## config.mk

```make
export PLATFORM = ihp-sg13g2
export DESIGN_NAME = mem_access
export DESIGN_NICKNAME = d
export VERILOG_FILES = /design/src/rtl/fewcore_pkg.sv /design/src/rtl/mem_lane_align.sv /design/src/rtl/mem_access.sv
export SDC_FILE = /design/constraint.sdc
export NUM_CORES = 1
export LEC_CHECK = 0
export ABC_AREA = 1
export BUFFER_PORTS_ARGS = -buffer_cell sg13g2_buf_2
export CORE_UTILIZATION = 45
export DETAILED_ROUTE_END_ITERATION = 12
export HOLD_SLACK_MARGIN = 0.02
export PLACE_DENSITY = 0.71
export SLEW_MARGIN = 20
export SYNTH_ARGS = -nofsm -noshare
export SYNTH_HDL_FRONTEND = slang
export SYNTH_SLANG_ARGS = --single-unit
```

## constraint.sdc

```tcl
create_clock -name clk -period 4.9 [get_ports clk]
set_clock_uncertainty 0.2 [all_clocks]
set_input_delay 0.245 -clock clk [delete_from_list [all_inputs] [get_ports clk]]
set_output_delay 0.245 -clock clk [all_outputs]
set_load 0.05 [all_outputs]
```

## src/rtl/fewcore_pkg.sv

```systemverilog
// rtl/fewcore_pkg.sv - shared fewcore opcode, funct3 and memory-stage definitions
package fewcore_pkg;

    localparam logic [6:0] OPC_LOAD  = 7'b0000011;
    localparam logic [6:0] OPC_STORE = 7'b0100011;

    localparam logic [2:0] F3_B  = 3'b000;
    localparam logic [2:0] F3_H  = 3'b001;
    localparam logic [2:0] F3_W  = 3'b010;
    localparam logic [2:0] F3_BU = 3'b100;
    localparam logic [2:0] F3_HU = 3'b101;

    typedef enum logic [1:0] {
        IDLE,
        BUSY,
        DONE,
        ERR
    } mem_state_t;

    // op is {funct3, opcode}
    function automatic logic is_load_op(input logic [9:0] op);
        return (op[6:0] == OPC_LOAD) &&
               (op[9:7] == F3_B  || op[9:7] == F3_H || op[9:7] == F3_W ||
                op[9:7] == F3_BU || op[9:7] == F3_HU);
    endfunction

    function automatic logic is_store_op(input logic [9:0] op);
        return (op[6:0] == OPC_STORE) &&
               (op[9:7] == F3_B || op[9:7] == F3_H || op[9:7] == F3_W);
    endfunction

    // funct3[1:0] encodes access size for both signed and unsigned loads
    function automatic logic is_aligned(input logic [2:0] funct3, input logic [1:0] offset);
        case (funct3[1:0])
            2'b01:   return !offset[0];
            2'b10:   return offset == 2'b00;
            default: return 1'b1;
        endcase
    endfunction

endpackage

```

## src/rtl/mem_lane_align.sv

```systemverilog
// rtl/mem_lane_align.sv - store lane steering and left-justified load extraction
module mem_lane_align
    import fewcore_pkg::*;
(
    input  logic [2:0]  store_funct3,
    input  logic [1:0]  store_offset,
    input  logic [31:0] store_data,
    output logic [3:0]  be,
    output logic [31:0] wdata,
    input  logic [2:0]  load_funct3,
    input  logic [1:0]  load_offset,
    input  logic [31:0] rdata,
    output logic [31:0] load_data
);

    always_comb begin
        be    = 4'b1111;
        wdata = store_data;
        case (store_funct3)
            F3_B: begin
                be    = 4'b0001 << store_offset;
                wdata = {4{store_data[7:0]}};
            end
            F3_H: begin
                be    = store_offset[1] ? 4'b1100 : 4'b0011;
                wdata = {2{store_data[15:0]}};
            end
            default: ;
        endcase
    end

    // The downstream extender expects the selected lane in the top bits
    always_comb begin
        load_data = rdata;
        case (load_funct3)
            F3_B, F3_BU: load_data = {rdata[8*load_offset +: 8], 24'b0};
            F3_H, F3_HU: load_data = {(load_offset[1] ? rdata[31:16] : rdata[15:0]), 16'b0};
            default: ;
        endcase
    end

endmodule

```

## src/rtl/mem_access.sv

```systemverilog
// rtl/mem_access.sv - RV32I memory-access stage with req/ack data-memory handshake
module mem_access
    import fewcore_pkg::*;
#(
    parameter int XLEN    = 32,
    parameter int TIMEOUT = 16
) (
    input  logic            clk,
    input  logic            reset,
    input  logic            valid_in,
    input  logic [11:0]     operation,
    input  logic [XLEN-1:0] addr,
    input  logic [XLEN-1:0] store_data,
    input  logic            flush,
    output logic            mem_req,
    output logic            mem_we,
    output logic [XLEN-1:0] mem_addr,
    output logic [3:0]      mem_be,
    output logic [31:0]     mem_wdata,
    input  logic            mem_ack,
    input  logic [31:0]     mem_rdata,
    output logic            stall,
    output logic [31:0]     memData,
    output logic            load_valid,
    output logic            misaligned,
    output logic            bus_error
);

    localparam int CW = (TIMEOUT < 2) ? 1 : $clog2(TIMEOUT);
    localparam logic [CW-1:0] CNT_LAST = CW'((TIMEOUT > 0) ? TIMEOUT - 1 : 0);

    mem_state_t    state;
    logic [CW-1:0] wait_cnt;
    logic [2:0]    funct3_q;
    logic [1:0]    offset_q;
    logic          load_q;
    logic          flushed_q;

    logic [2:0]    funct3;
    logic          op_load;
    logic          op_store;
    logic          aligned;
    logic          idle_op;
    logic          accept;
    logic [3:0]    st_be;
    logic [31:0]   st_wdata;
    logic [31:0]   ld_data;
    logic          unused_funct;

    assign funct3       = operation[9:7];
    assign op_load      = is_load_op(operation[9:0]);
    assign op_store     = is_store_op(operation[9:0]);
    assign aligned      = is_aligned(funct3, addr[1:0]);
    assign unused_funct = ^operation[11:10];

    // A flushed instruction neither starts an access nor raises a fault
    assign idle_op    = !reset && (state == IDLE) && valid_in && !flush && (op_load || op_store);
    assign accept     = idle_op && aligned;
    assign misaligned = idle_op && !aligned;
    assign stall      = !reset && ((state == BUSY) || accept);

    mem_lane_align u_lane_align (
        .store_funct3 (funct3),
        .store_offset (addr[1:0]),
        .store_data   (store_data[31:0]),
        .be           (st_be),
        .wdata        (st_wdata),
        .load_funct3  (funct3_q),
        .load_offset  (offset_q),
        .rdata        (mem_rdata),
        .load_data    (ld_data)
    );

    always_ff @(posedge clk or posedge reset) begin
        if (reset) begin
            state      <= IDLE;
            mem_req    <= 1'b0;
            mem_we     <= 1'b0;
            mem_addr   <= '0;
            mem_be     <= '0;
            mem_wdata  <= '0;
            memData    <= '0;
            load_valid <= 1'b0;
            bus_error  <= 1'b0;
            wait_cnt   <= '0;
            funct3_q   <= '0;
            offset_q   <= '0;
            load_q     <= 1'b0;
            flushed_q  <= 1'b0;
        end else begin
            load_valid <= 1'b0;
            bus_error  <= 1'b0;
            case (state)
                IDLE: begin
                    if (accept) begin
                        state     <= BUSY;
                        mem_req   <= 1'b1;
                        mem_we    <= op_store;
                        mem_addr  <= {addr[XLEN-1:2], 2'b00};
                        mem_be    <= op_store ? st_be : 4'b1111;
                        mem_wdata <= op_store ? st_wdata : 32'b0;
                        funct3_q  <= funct3;
                        offset_q  <= addr[1:0];
                        load_q    <= op_load;
                        flushed_q <= 1'b0;
                        wait_cnt  <= '0;
                    end
                end
                BUSY: begin
                    // The bus transaction cannot be abandoned; flush only hides the result
                    if (flush) begin
                        flushed_q <= 1'b1;
                    end
                    if (mem_ack) begin
                        state   <= DONE;
                        mem_req <= 1'b0;
                        if (load_q && !flushed_q && !flush) begin
                            memData    <= ld_data;
                            load_valid <= 1'b1;
                        end
                    end else if ((TIMEOUT != 0) && (wait_cnt == CNT_LAST)) begin
                        state     <= ERR;
                        mem_req   <= 1'b0;
                        bus_error <= 1'b1;
                    end else begin
                        wait_cnt <= wait_cnt + 1'b1;
                    end
                end
                DONE:    state <= IDLE;
                ERR:     state <= IDLE;
                default: state <= IDLE;
            endcase
        end
    end

endmodule
```

==> results of run 1 <==
registers in the layout, indices dropped and copies added (netlist names):
name,flops
bus_error,1
flushed_q,1
funct3_q,2
load_q,1
load_valid,1
memData,32
mem_addr,30
mem_be,4
mem_req,1
mem_wdata,32
mem_we,1
offset_q,2
state,2
wait_cnt,4
tightest hold or removal path, cell delays in order:
cell and delay [ns]:
buf_2 0.06, nand2_1 0.08, nor4_1 0.07, o21ai_1 0.08
stage by stage:
step / area (sq um) / util [%] / setup WS, ns / instances / hold slack (ns)
after floorplan: 10100 / - / 1.45 / 641 / 0.0654
after global placement: 12000 / 54.8 / 2.77 / 887 / 0.0763
after detailed placement: 12000 / 54.8 / 2.71 / 887 / 0.0803
after CTS: 15200 / 69.5 / 2.60 / 1051 / 0.0214
final: 15200 / 69.5 / 2.59 / 1051 / 0.0341
after global routing: 15200 / 69.5 / 2.45 / 1051 / 0.0271
power by group through the flow:
stage | clock (W) | sequential, W | combinational, W
after floorplan | 0 | 0.00129 | 0.0000745
after global placement | 0 | 0.00128 | 0.000135
after detailed placement | 0 | 0.00128 | 0.000139
after CTS | 0.00135 | 0.00127 | 0.000188
after global routing | 0.00141 | 0.00128 | 0.000210
final | 0.00135 | 0.00127 | 0.000194
final cells by class:
cell class              instances  area (sq um)
fillers                       962          6690
clock inverters                14          76.2
tie cells                       2          14.5
flip-flops and latches        114          5580
multi-input cells             402          3500
clock buffers                  49          1500
inverters                      85           470
repair buffers                385          4100
cell usage in the layout, fill, tap and decap left out, types with 2 or more instances in the layout:
cell type / synthesis / routed
a21o_1: 2 / 2
a21oi_1: 28 / 28
a221oi_1: 6 / 6
a22oi_1: 11 / 11
buf_1: 11 / 70
buf_16: 1 / 16
buf_2: 14 / 214
buf_8: 8 / 33
dfrbpq_1: 114 / 114
dlygate4sd3_1: 0 / 101
inv_1: 83 / 97
mux2_1: 8 / 8
nand2_1: 114 / 114
nand2_2: 2 / 2
nand2b_1: 10 / 10
nand3_1: 31 / 31
nor2_1: 48 / 48
nor2_2: 2 / 2
nor2b_1: 17 / 17
nor3_1: 6 / 6
nor4_1: 2 / 2
o21ai_1: 113 / 113
tielo: 1 / 2
kinds of logic after synthesis:
kind of cell / share of synthesized area, %
other: 0.0721
and+or+nand+nor: 18.3
AOI/OAI and AO/OA: 15.0
DFF: 55.5
muxes: 1.44
buffers and inverters: 9.63
metal layers:
metal / GRT usage [%] / wire, microns / vias up
Metal2: 28.6 / 15200 / 2755
Metal4: 0.792 / 1430 / 2
Metal1: - / - / 2985
Metal3: 15.9 / 11500 / 193
Metal5: 0 / 4 / -
timing repair:
item / in CTS / in global routing
setup endpoints to repair: 0 / 0
hold endpoints to repair: 104 / 0
hold buffers: 101 / 0
worst min path at each step:
stage / to / slack (ns) / depth (start not counted)
after floorplan: offset_q[0] / 0.07 / 2
after global placement: mem_addr[31] / 0.08 / 2
after detailed placement: mem_addr[19] / 0.08 / 2
after CTS: mem_wdata[11] / 0.02 / 5
after global routing: mem_wdata[30] / 0.03 / 4
final: mem_we / 0.03 / 4
==> results.txt, run 1 <==
Die Width -> 185 microns
antenna violations before repair -> 0
diodes inserted -> 0
CP delay by family, top -> buffers and inverters
Well-Tap Cells -> 0
WP data required -> 4.45 ns
status -> finished, violations left
Initial Util -> 45.9%
share of layout cells above drive strength 1 -> 25.6%
DRT Wirelength -> 28,100 microns
Reg2Reg Depth -> 9
register area share after synthesis -> 55.5%
Area growth, synth to finish -> 51.6%
number of global-route vias before repair -> 5,982
Overflow after GRT -> 0
fmax -> 0.433 GHz
RR Startpoint -> state[0]
Total Power -> 0.00282 W
Worst setup EP type -> primary output
global-route wire length before repair -> 42,200 microns
clock sink total -> 114
Most used DFF post-synth -> dfrbpq_1
Slew Limit Fails -> 0
critical path fanouts, max -> 8
startpoint types -> input pin
cell area after synthesis -> 0.0101 sq mm
Die Ht -> 185 microns
Reg-to-Reg End -> mem_wdata[8]
flops & latches, synth -> 114
clock share of power -> 47.9%
Setup CP Type -> in -> out
critical path depth -> 10
CP max stage cell -> dlygate4sd3_1
die area -> 0.0340 sq mm
routed length per instance -> 26.7 microns
CTS root buffer -> buf_8
nets@finish -> 1,152
Clock Tree Buf Depth -> 3
Psw -> 0.000480 W
core footprint -> 0.0219 sq mm
list of most frequent post-synthesis cells -> dfrbpq_1 (114), nand2_1 (114), o21ai_1 (113)
H-tree levels -> 5
Synth top area share -> 55.5%
Yosys warnings -> 1
GP Congestion -> 0.594
Switching Share -> 17.1%
HPWL after detailed placement -> 19,500 microns
Pleak -> 565 nW
Final Hold Fails -> 0
Final Critical Period -> 2.31 ns
GRT Total Usage -> 11.0%
CTS buffer count -> 49
Avg Inst Size Synth -> 15.7 sq um
DRT iter0 DRCs -> 446
PortBufs -> 214
max-fanout violation count -> 1
top cells by area, synth -> dfrbpq_1 (56%), o21ai_1 (10%), nand2_1 (8.2%), inv_1 (4.5%), nor2_1 (3.5%)
delay of the slowest critical-path stage -> 0.35 ns
# resized after CTS -> 0
Crit path buffers/inverters -> 4
via/cell ratio -> 5.65
Post-DRT Antenna Nets -> 0
Crit. Startpoint -> operation[1]
crit path DAT -> 1.86 ns
R2R setup slack -> 3.08 ns
worst skew pair latency -> 0.36 ns
min-delay worst type -> in -> reg
Yosys cell types -> 27
Via Count -> 5,935
DRC Markers -> 0
Post-Syn Instances -> 640
failing checks -> fanout limit
DRT Pass-1 Iters -> 5
RSZ-0062 raised after global routing -> no
floorplan row count -> 39
Final setup viols -> 0
CTS tree -> built
HP Start -> operation[0]
VDD IR max -> 3.17 mV
post-synth top area cell -> dfrbpq_1
Critical Path End -> stall
cells along the critical path -> dlygate4sd3_1 > buf_2 > nand2_1 > nor2_2 > nand3_1 > nand2_1 > nand3_1 > buf_1 > a21oi_1 > buf_2
power per cell area -> 185 mW/mm^2
Tightest Pin Transition -> 0.372 ns
Comb power frac -> 6.9%
Setup Buffers After CTS -> 0
MaxCap Viol Count -> 0
max_slew headroom -> 85.2%
final worst-path cycle share -> 47.1%
setup TNS -> 0 ns
Pint -> 0.00234 W
largest net degree at the start of global routing -> 17
clk slew on worst S/H paths -> 0.02 ns
IO Pins -> 219
Reg power frac -> 45.2%
No activity file was read; power rests on OpenSTA's default activity.
==> run 2, diff against run 1 <==
clock period = 2.3 ns   (was 4.9 ns; I/O delays follow)
==> results.txt, run 2 (synthesis gave the netlist of run 1 again) <==
Final Hold Fails -> 0 (unchanged)
Final setup viols -> 0 (unchanged)
clock sink total -> 114 (unchanged)
crit path DAT -> 1.87 ns (was 1.86 ns)
antenna violations before repair -> 0 (unchanged)
via/cell ratio -> 5.76 (was 5.65)
Well-Tap Cells -> 0 (unchanged)
max-fanout violation count -> 1 (unchanged)
Initial Util -> 45.9% (unchanged)
GRT Total Usage -> 11.9% (was 11.0%)
Setup CP Type -> in -> out (unchanged)
final hold slack -> 0.0802 ns (was 0.0341 ns)
Area growth, synth to finish -> 57.7% (was 51.6%)
DRT Wirelength -> 30,500 microns (was 28,100 microns)
share of layout cells above drive strength 1 -> 24.9% (was 25.6%)
Clock Tree Buf Depth -> 3 (unchanged)
nets@finish -> 1,194 (was 1,152)
Overflow after GRT -> 0 (unchanged)
Post-Layout Cell Count -> 1,093 (was 1,051)
setup TNS -> 0 ns (unchanged)
routed length per instance -> 27.9 microns (was 26.7 microns)
CTS tree -> built (unchanged)
Tightest Pin Transition -> 0.390 ns (was 0.372 ns)
Die Width -> 185 microns (unchanged)
diodes inserted -> 0 (unchanged)
Regs by FF count -> memData x32, mem_wdata x32, mem_addr x30 (unchanged)
status -> finished, violations left (unchanged)
H-tree levels -> 5 (unchanged)
MaxCap Viol Count -> 0 (unchanged)
PortBufs -> 214 (unchanged)
global-route wire length before repair -> 45,800 microns (was 42,200 microns)
WP data required -> 1.99 ns (was 4.45 ns)
power per cell area -> 382 mW/mm^2 (was 185 mW/mm^2)
max_slew headroom -> 84.4% (was 85.2%)
number of global-route vias before repair -> 6,392 (was 5,982)
DRC Markers -> 0 (unchanged)
Pleak -> 539 nW (was 565 nW)
final worst-path cycle share -> 95.0%
DRT Pass-1 Iters -> 5 (unchanged)
clk slew on worst S/H paths -> 0.02 ns (about the same)
startpoint types -> input pin (unchanged)
min-delay worst type -> in -> reg (unchanged)
VDD IR max -> 9.94 mV (was 3.17 mV)
most frequent cells in the layout -> buf_2 (215), dlygate4sd3_1 (134), nand2_1 (114), dfrbpq_1 (114), o21ai_1 (113) (was buf_2 (214), nand2_1 (114), dfrbpq_1 (114), o21ai_1 (113), dlygate4sd3_1 (101))
Worst setup EP type -> primary output (unchanged)
core footprint -> 0.0219 sq mm (unchanged)
dpl cells -> 891 (was 887)
Slew Limit Fails -> 0 (unchanged)
GP Congestion -> 0.609 (was 0.594)
Post-DRT Antenna Nets -> 0 (unchanged)
failing checks -> fanout limit (unchanged)
floorplan row count -> 39 (unchanged)
CTS buffer count -> 49 (unchanged)
die area -> 0.0340 sq mm (unchanged)
CTS root buffer -> buf_8 (unchanged)
largest net degree at the start of global routing -> 17 (unchanged)
fmax -> 0.458 GHz
Via Count -> 6,298 (was 5,935)
Final Critical Period -> 2.18 ns
critical path fanouts, max -> 5 (was 8)
most common cell after layout, fill and taps aside -> buf_2 (unchanged)
DRT iter0 DRCs -> 412 (was 446)
worst skew pair latency -> 0.36 ns (about the same)
Die Ht -> 185 microns (unchanged)
IO Pins -> 219 (unchanged)
HPWL after detailed placement -> 19,800 microns (was 19,500 microns)
## run 2: final timing paths
path	startpoint	to	slack [ns]	depth (start not counted)
setup / recovery	operation[3]	stall	0.12	12
min in group asynchronous	reset	bus_error	0.19	3
hold reg to reg	mem_addr[31]	mem_addr[31]	0.09	2
setup reg to reg	state[1]	memData[11]	0.36	10
max in group asynchronous	reset	mem_wdata[15]	0.62	7
hold / removal	mem_ack	bus_error	0.08	3
## run 2: final cells by class
class | instances | area [sq um]
Fill cell | 917 | 6070
Sequential cell | 114 | 5580
Timing Repair Buffer | 427 | 4710
Multi-Input combinational cell | 402 | 3500
Clock buffer | 49 | 1500
Inverter | 85 | 472
Clock inverter | 14 | 76.2
Tie cell | 2 | 14.5
## run 2: critical path, stage by stage
cell and delay, ns:
dlygate4sd3_1 0.36, buf_2 0.07, inv_1 0.03, nand2_1 0.06
dlygate4sd3_1 0.41, nor2_2 0.09, nand3_1 0.11, nand2_1 0.07
nand3_1 0.16, buf_2 0.15, a21oi_1 0.08, buf_4 0.14
## run 2: power breakdown
part	switching, W	internal [W]
logic	0.000218	0.000222
registers	0.0000185	0.00269
clock network	0.000826	0.00207
## run 2: routing by layer
| layer | up-vias | GRT usage [%] | wire [microns] |
|---|---|---|---|
| Metal2 | 2933 | 31.5 | 16500 |
| Metal4 | 9 | 1.19 | 1910 |
| Metal1 | 3063 | - | - |
| Metal5 | - | 0 | 17 |
| Metal3 | 293 | 16.7 | 12000 |
## run 2: repair_timing
item,in CTS,in global routing
hold endpoints to repair,122,0
gates resized for setup,0,3
hold buffers,134,0
setup buffers,0,5
endpoints found under the setup margin,0,1
## run 2: stage by stage
stage | util, % | cell area [sq um] | power (W) | setup WS [ns]
2_1_floorplan | - | 10100 | 0.00291 | 0.0181
3_3_place_gp | 54.9 | 12000 | 0.00302 | 0.578
3_5_place_dp | 54.9 | 12000 | 0.00303 | 0.501
4_1_cts | 72.1 | 15800 | 0.00603 | 0.0725
5_1_grt | 72.3 | 15900 | 0.00623 | -0.0166
6_report | 72.3 | 15900 | 0.00605 | 0.116
==> run 3, diff against run 2 <==
ABC_AREA = default   (was 1)
==> results.txt, run 3 <==
Post-DRT Antenna Nets -> 0 (unchanged)
Overflow after GRT -> 0 (unchanged)
DRT Wirelength -> 28,800 microns (was 30,500 microns)
critical path fanouts, max -> 8 (was 5)
Pleak -> 519 nW (was 539 nW)
register area share after synthesis -> 57.9% (was 55.5%)
die area -> 0.0329 sq mm (was 0.0340 sq mm)
diodes inserted -> 0 (unchanged)
nets@finish -> 1,038 (was 1,194)
top cells by area, synth -> dfrbpq_1 (58%), mux2_1 (9.6%), a22oi_1 (4.9%), inv_1 (3.4%), o21ai_1 (3.4%) (was dfrbpq_1 (56%), o21ai_1 (10%), nand2_1 (8.2%), inv_1 (4.5%), nor2_1 (3.5%))
H-tree levels -> 5 (unchanged)
Die Width -> 181 microns (was 185 microns)
RSZ-0062 raised after global routing -> no
Final Worst Setup Slack -> 0.0898 ns (was 0.116 ns)
DRT iter0 DRCs -> 401 (was 412)
complex-gate fraction of the synthesized area -> 13.5% (was 15.0%)
largest net degree at the start of global routing -> 17 (unchanged)
DRT Pass-1 Iters -> 5 (unchanged)
max_slew headroom -> 84.9% (was 84.4%)
Post-Syn Instances -> 509 (was 640)
Area growth, synth to finish -> 57.8% (was 57.7%)
CTS buffer count -> 49 (unchanged)
largest family of logic cells by synthesized area -> compound AO/OA/AOI/OAI gates (was simple AND/OR/NAND/NOR gates)
status -> finished, violations left (unchanged)
post-synthesis simple-gate area fraction -> 10.2% (was 18.3%)
Total Power -> 0.00594 W (was 0.00605 W)
via/cell ratio -> 5.84 (was 5.76)
post-place setup slack -> 0.544 ns (was 0.501 ns)
dpl cells -> 746 (was 891)
power per cell area -> 390 mW/mm^2 (was 382 mW/mm^2)
Slew Limit Fails -> 0 (unchanged)
cells along the critical path -> dlygate4sd3_1 > buf_2 > nor2_2 > dlygate4sd3_1 > nand4_1 > or3_2 > buf_2 > buf_1 > a22oi_1 > dlygate4sd3_1 > inv_1 (was dlygate4sd3_1 > buf_2 > inv_1 > nand2_1 > dlygate4sd3_1 > nor2_2 > nand3_1 > nand2_1 > nand3_1 > buf_2 > a21oi_1 > buf_4)
VDD IR max -> 5.68 mV (was 9.94 mV)
most frequent cells in the layout -> buf_2 (217), dlygate4sd3_1 (125), dfrbpq_1 (114), inv_1 (74), buf_1 (61) (was buf_2 (215), dlygate4sd3_1 (134), nand2_1 (114), dfrbpq_1 (114), o21ai_1 (113))
PortBufs -> 214 (unchanged)
Avg Inst Size Synth -> 18.9 sq um (was 15.7 sq um)
list of most frequent post-synthesis cells -> dfrbpq_1 (114), inv_1 (61), mux2_1 (51) (was dfrbpq_1 (114), nand2_1 (114), o21ai_1 (113))
Clock Tree Buf Depth -> 3 (unchanged)
WP data required -> 2.35 ns (was 1.99 ns)
global-route wire length before repair -> 43,000 microns (was 45,800 microns)
Final Critical Period -> 2.21 ns (was 2.18 ns)
RR Startpoint -> state[0] (was state[1])
Die Ht -> 181 microns (was 185 microns)
Setup CP Type -> in -> reg (was in -> out)
CP most frequent cell -> dlygate4sd3_1
MaxCap Viol Count -> 0 (unchanged)
routed length per instance -> 30.8 microns (was 27.9 microns)
portion of netlist area occupied by mux cells -> 9.60% (was 1.44%)
Synth top area share -> 57.9% (was 55.5%)
min-delay worst type -> in -> reg (unchanged)
xor/xnor share of the synthesized area -> 0.301% (was 0%)
setup TNS -> 0 ns (unchanged)
Crit. Startpoint -> operation[4] (was operation[3])
number of global-route vias before repair -> 5,523 (was 6,392)
Final Hold Fails -> 0 (unchanged)
Most used DFF post-synth -> dfrbpq_1 (unchanged)
floorplan row count -> 38 (was 39)
fill count -> 863 (was 917)
Yosys cell types -> 30 (was 27)
final worst-path cycle share -> 96.1% (was 95.0%)
final hold slack -> 0.0393 ns (was 0.0802 ns)
antenna violations before repair -> 0 (unchanged)
Metal4 WL -> 1870 microns (was 1910 microns)
Regs by FF count -> memData x32, mem_wdata x32, mem_addr x30 (unchanged)
DRC Markers -> 0 (unchanged)
Yosys warnings -> 1 (unchanged)
Final setup viols -> 0 (unchanged)
delay of the slowest critical-path stage -> 0.39 ns (was 0.41 ns)
clock sink total -> 114 (unchanged)
core footprint -> 0.0210 sq mm (was 0.0219 sq mm)
GRT Total Usage -> 11.7% (was 11.9%)
Worst setup EP type -> register (was primary output)
fmax -> 0.452 GHz (was 0.458 GHz)
Tightest Pin Transition -> 0.380 ns (was 0.390 ns)
post-synth top area cell -> dfrbpq_1 (unchanged)
IO Pins -> 219 (unchanged)
flops & latches, synth -> 114 (unchanged)
Metal3 Routed Length -> 11,100 microns (was 12,000 microns)
most common cell after layout, fill and taps aside -> buf_2 (unchanged)
Well-Tap Cells -> 0 (unchanged)
CTS root buffer -> buf_8 (unchanged)
startpoint types -> input pin (unchanged)
GP Congestion -> 0.596 (was 0.609)
crit path DAT -> 2.26 ns (was 1.87 ns)
CTS tree -> built (unchanged)
worst skew pair latency -> 0.36 ns (about the same)
share of layout cells above drive strength 1 -> 29.2% (was 24.9%)
HP Start -> operation[0] (was mem_ack)
HPWL after detailed placement -> 18,900 microns (was 19,800 microns)
CP max stage cell -> dlygate4sd3_1 (unchanged)
Initial Util -> 46.0% (was 45.9%)
failing checks -> fanout limit (unchanged)
Post-Layout Cell Count -> 937 (was 1,093)
Via Count -> 5,468 (was 6,298)
clk slew on worst S/H paths -> 0.02 ns (about the same)
max-fanout violation count -> 1 (unchanged)
Routed Metal2 length -> 15,900 microns (was 16,500 microns)
most common cell in the netlist -> dfrbpq_1
cell area after synthesis -> 0.00965 sq mm (was 0.0101 sq mm)
[run 3: changes by cell type after synthesis, moves of 3 or more]
cell      before  now
a21o_1         2    5
a21oi_1       28   35
a22oi_1       11   44
buf_1         11   17
buf_2         14    7
inv_1         83   61
mux2_1         8   51
nand2_1      114   28
nand2b_1      10    7
nand3_1       31   17
nand4_1        0    5
nor2_1        48   23
o21ai_1      113   36
[run 3: path summary, 6_finish.rpt]
path                                       to  slack (ns)  cells past startpoint
worst max register to register      mem_be[3]        0.24                      7
worst min register to register       state[0]        0.07                      1
max in group asynchronous        mem_addr[14]        0.88                      6
min in group asynchronous       mem_wdata[31]        0.25                      3
worst min-delay path                   mem_we        0.04                      5
worst max-delay path             mem_wdata[4]        0.09                     11
[run 3: cell type report]
cell class | count | area [sq um] | area share, %
clock inverter | 14 | 76.2 | 0.501
clock buffer | 49 | 1500 | 9.88
sequential | 114 | 5580 | 36.7
tie | 2 | 14.5 | 0.0954
multi-input combinational | 294 | 3250 | 21.4
timing repair buffer | 403 | 4450 | 29.3
inverter | 61 | 334 | 2.19
[run 3: kinds of logic (layout without fill, tap and decap cells)]
| kind of cell | count (synthesis) | after routing |
|---|---|---|
| AND/OR/NAND/NOR | 113 | 113 |
| other | 1 | 2 |
| buffers and inverters | 100 | 527 |
| flip-flops | 114 | 114 |
| XOR/XNOR | 2 | 2 |
| AO/OA/AOI/OAI | 128 | 128 |
| multiplexers | 51 | 51 |
[run 3: where the power goes]
part           total (W)  switching [W]  internal [W]
logic           0.000388       0.000173      0.000215
registers        0.00268     0.00000806       0.00267
clock network    0.00288       0.000804       0.00207
total            0.00594       0.000985       0.00496
[run 3: layer usage]
| metal | track usage, % | share of wire (%) |
|---|---|---|
| Metal5 | 0 | 0.035 |
| Metal3 | 15.6 | 38 |
| Metal2 | 32.0 | 55 |
| Metal4 | 1.22 | 6.5 |
[run 3: worst max-delay path: cells and delay by family]
kind,cells,cell delay (ns)
simple gates,3,0.50
compound gates,1,0.10
buf+inv,7,1.55
[run 3: repair_timing]
| action | CTS | global route |
|---|---|---|
| hold buffers | 125 | 0 |
| endpoints found under the setup margin | 0 | 7 |
| endpoints found under the hold margin | 114 | 0 |
| gates resized for setup | 0 | 3 |
| setup buffers | 0 | 3 |
[run 3: per-stage QoR]
stage / util (%) / area (sq um)
after global routing: 72.6 / 15200
after floorplan: - / 9650
after global placement: 55.2 / 11600
final: 72.6 / 15200
after CTS: 72.5 / 15200
after detailed placement: 55.2 / 11600
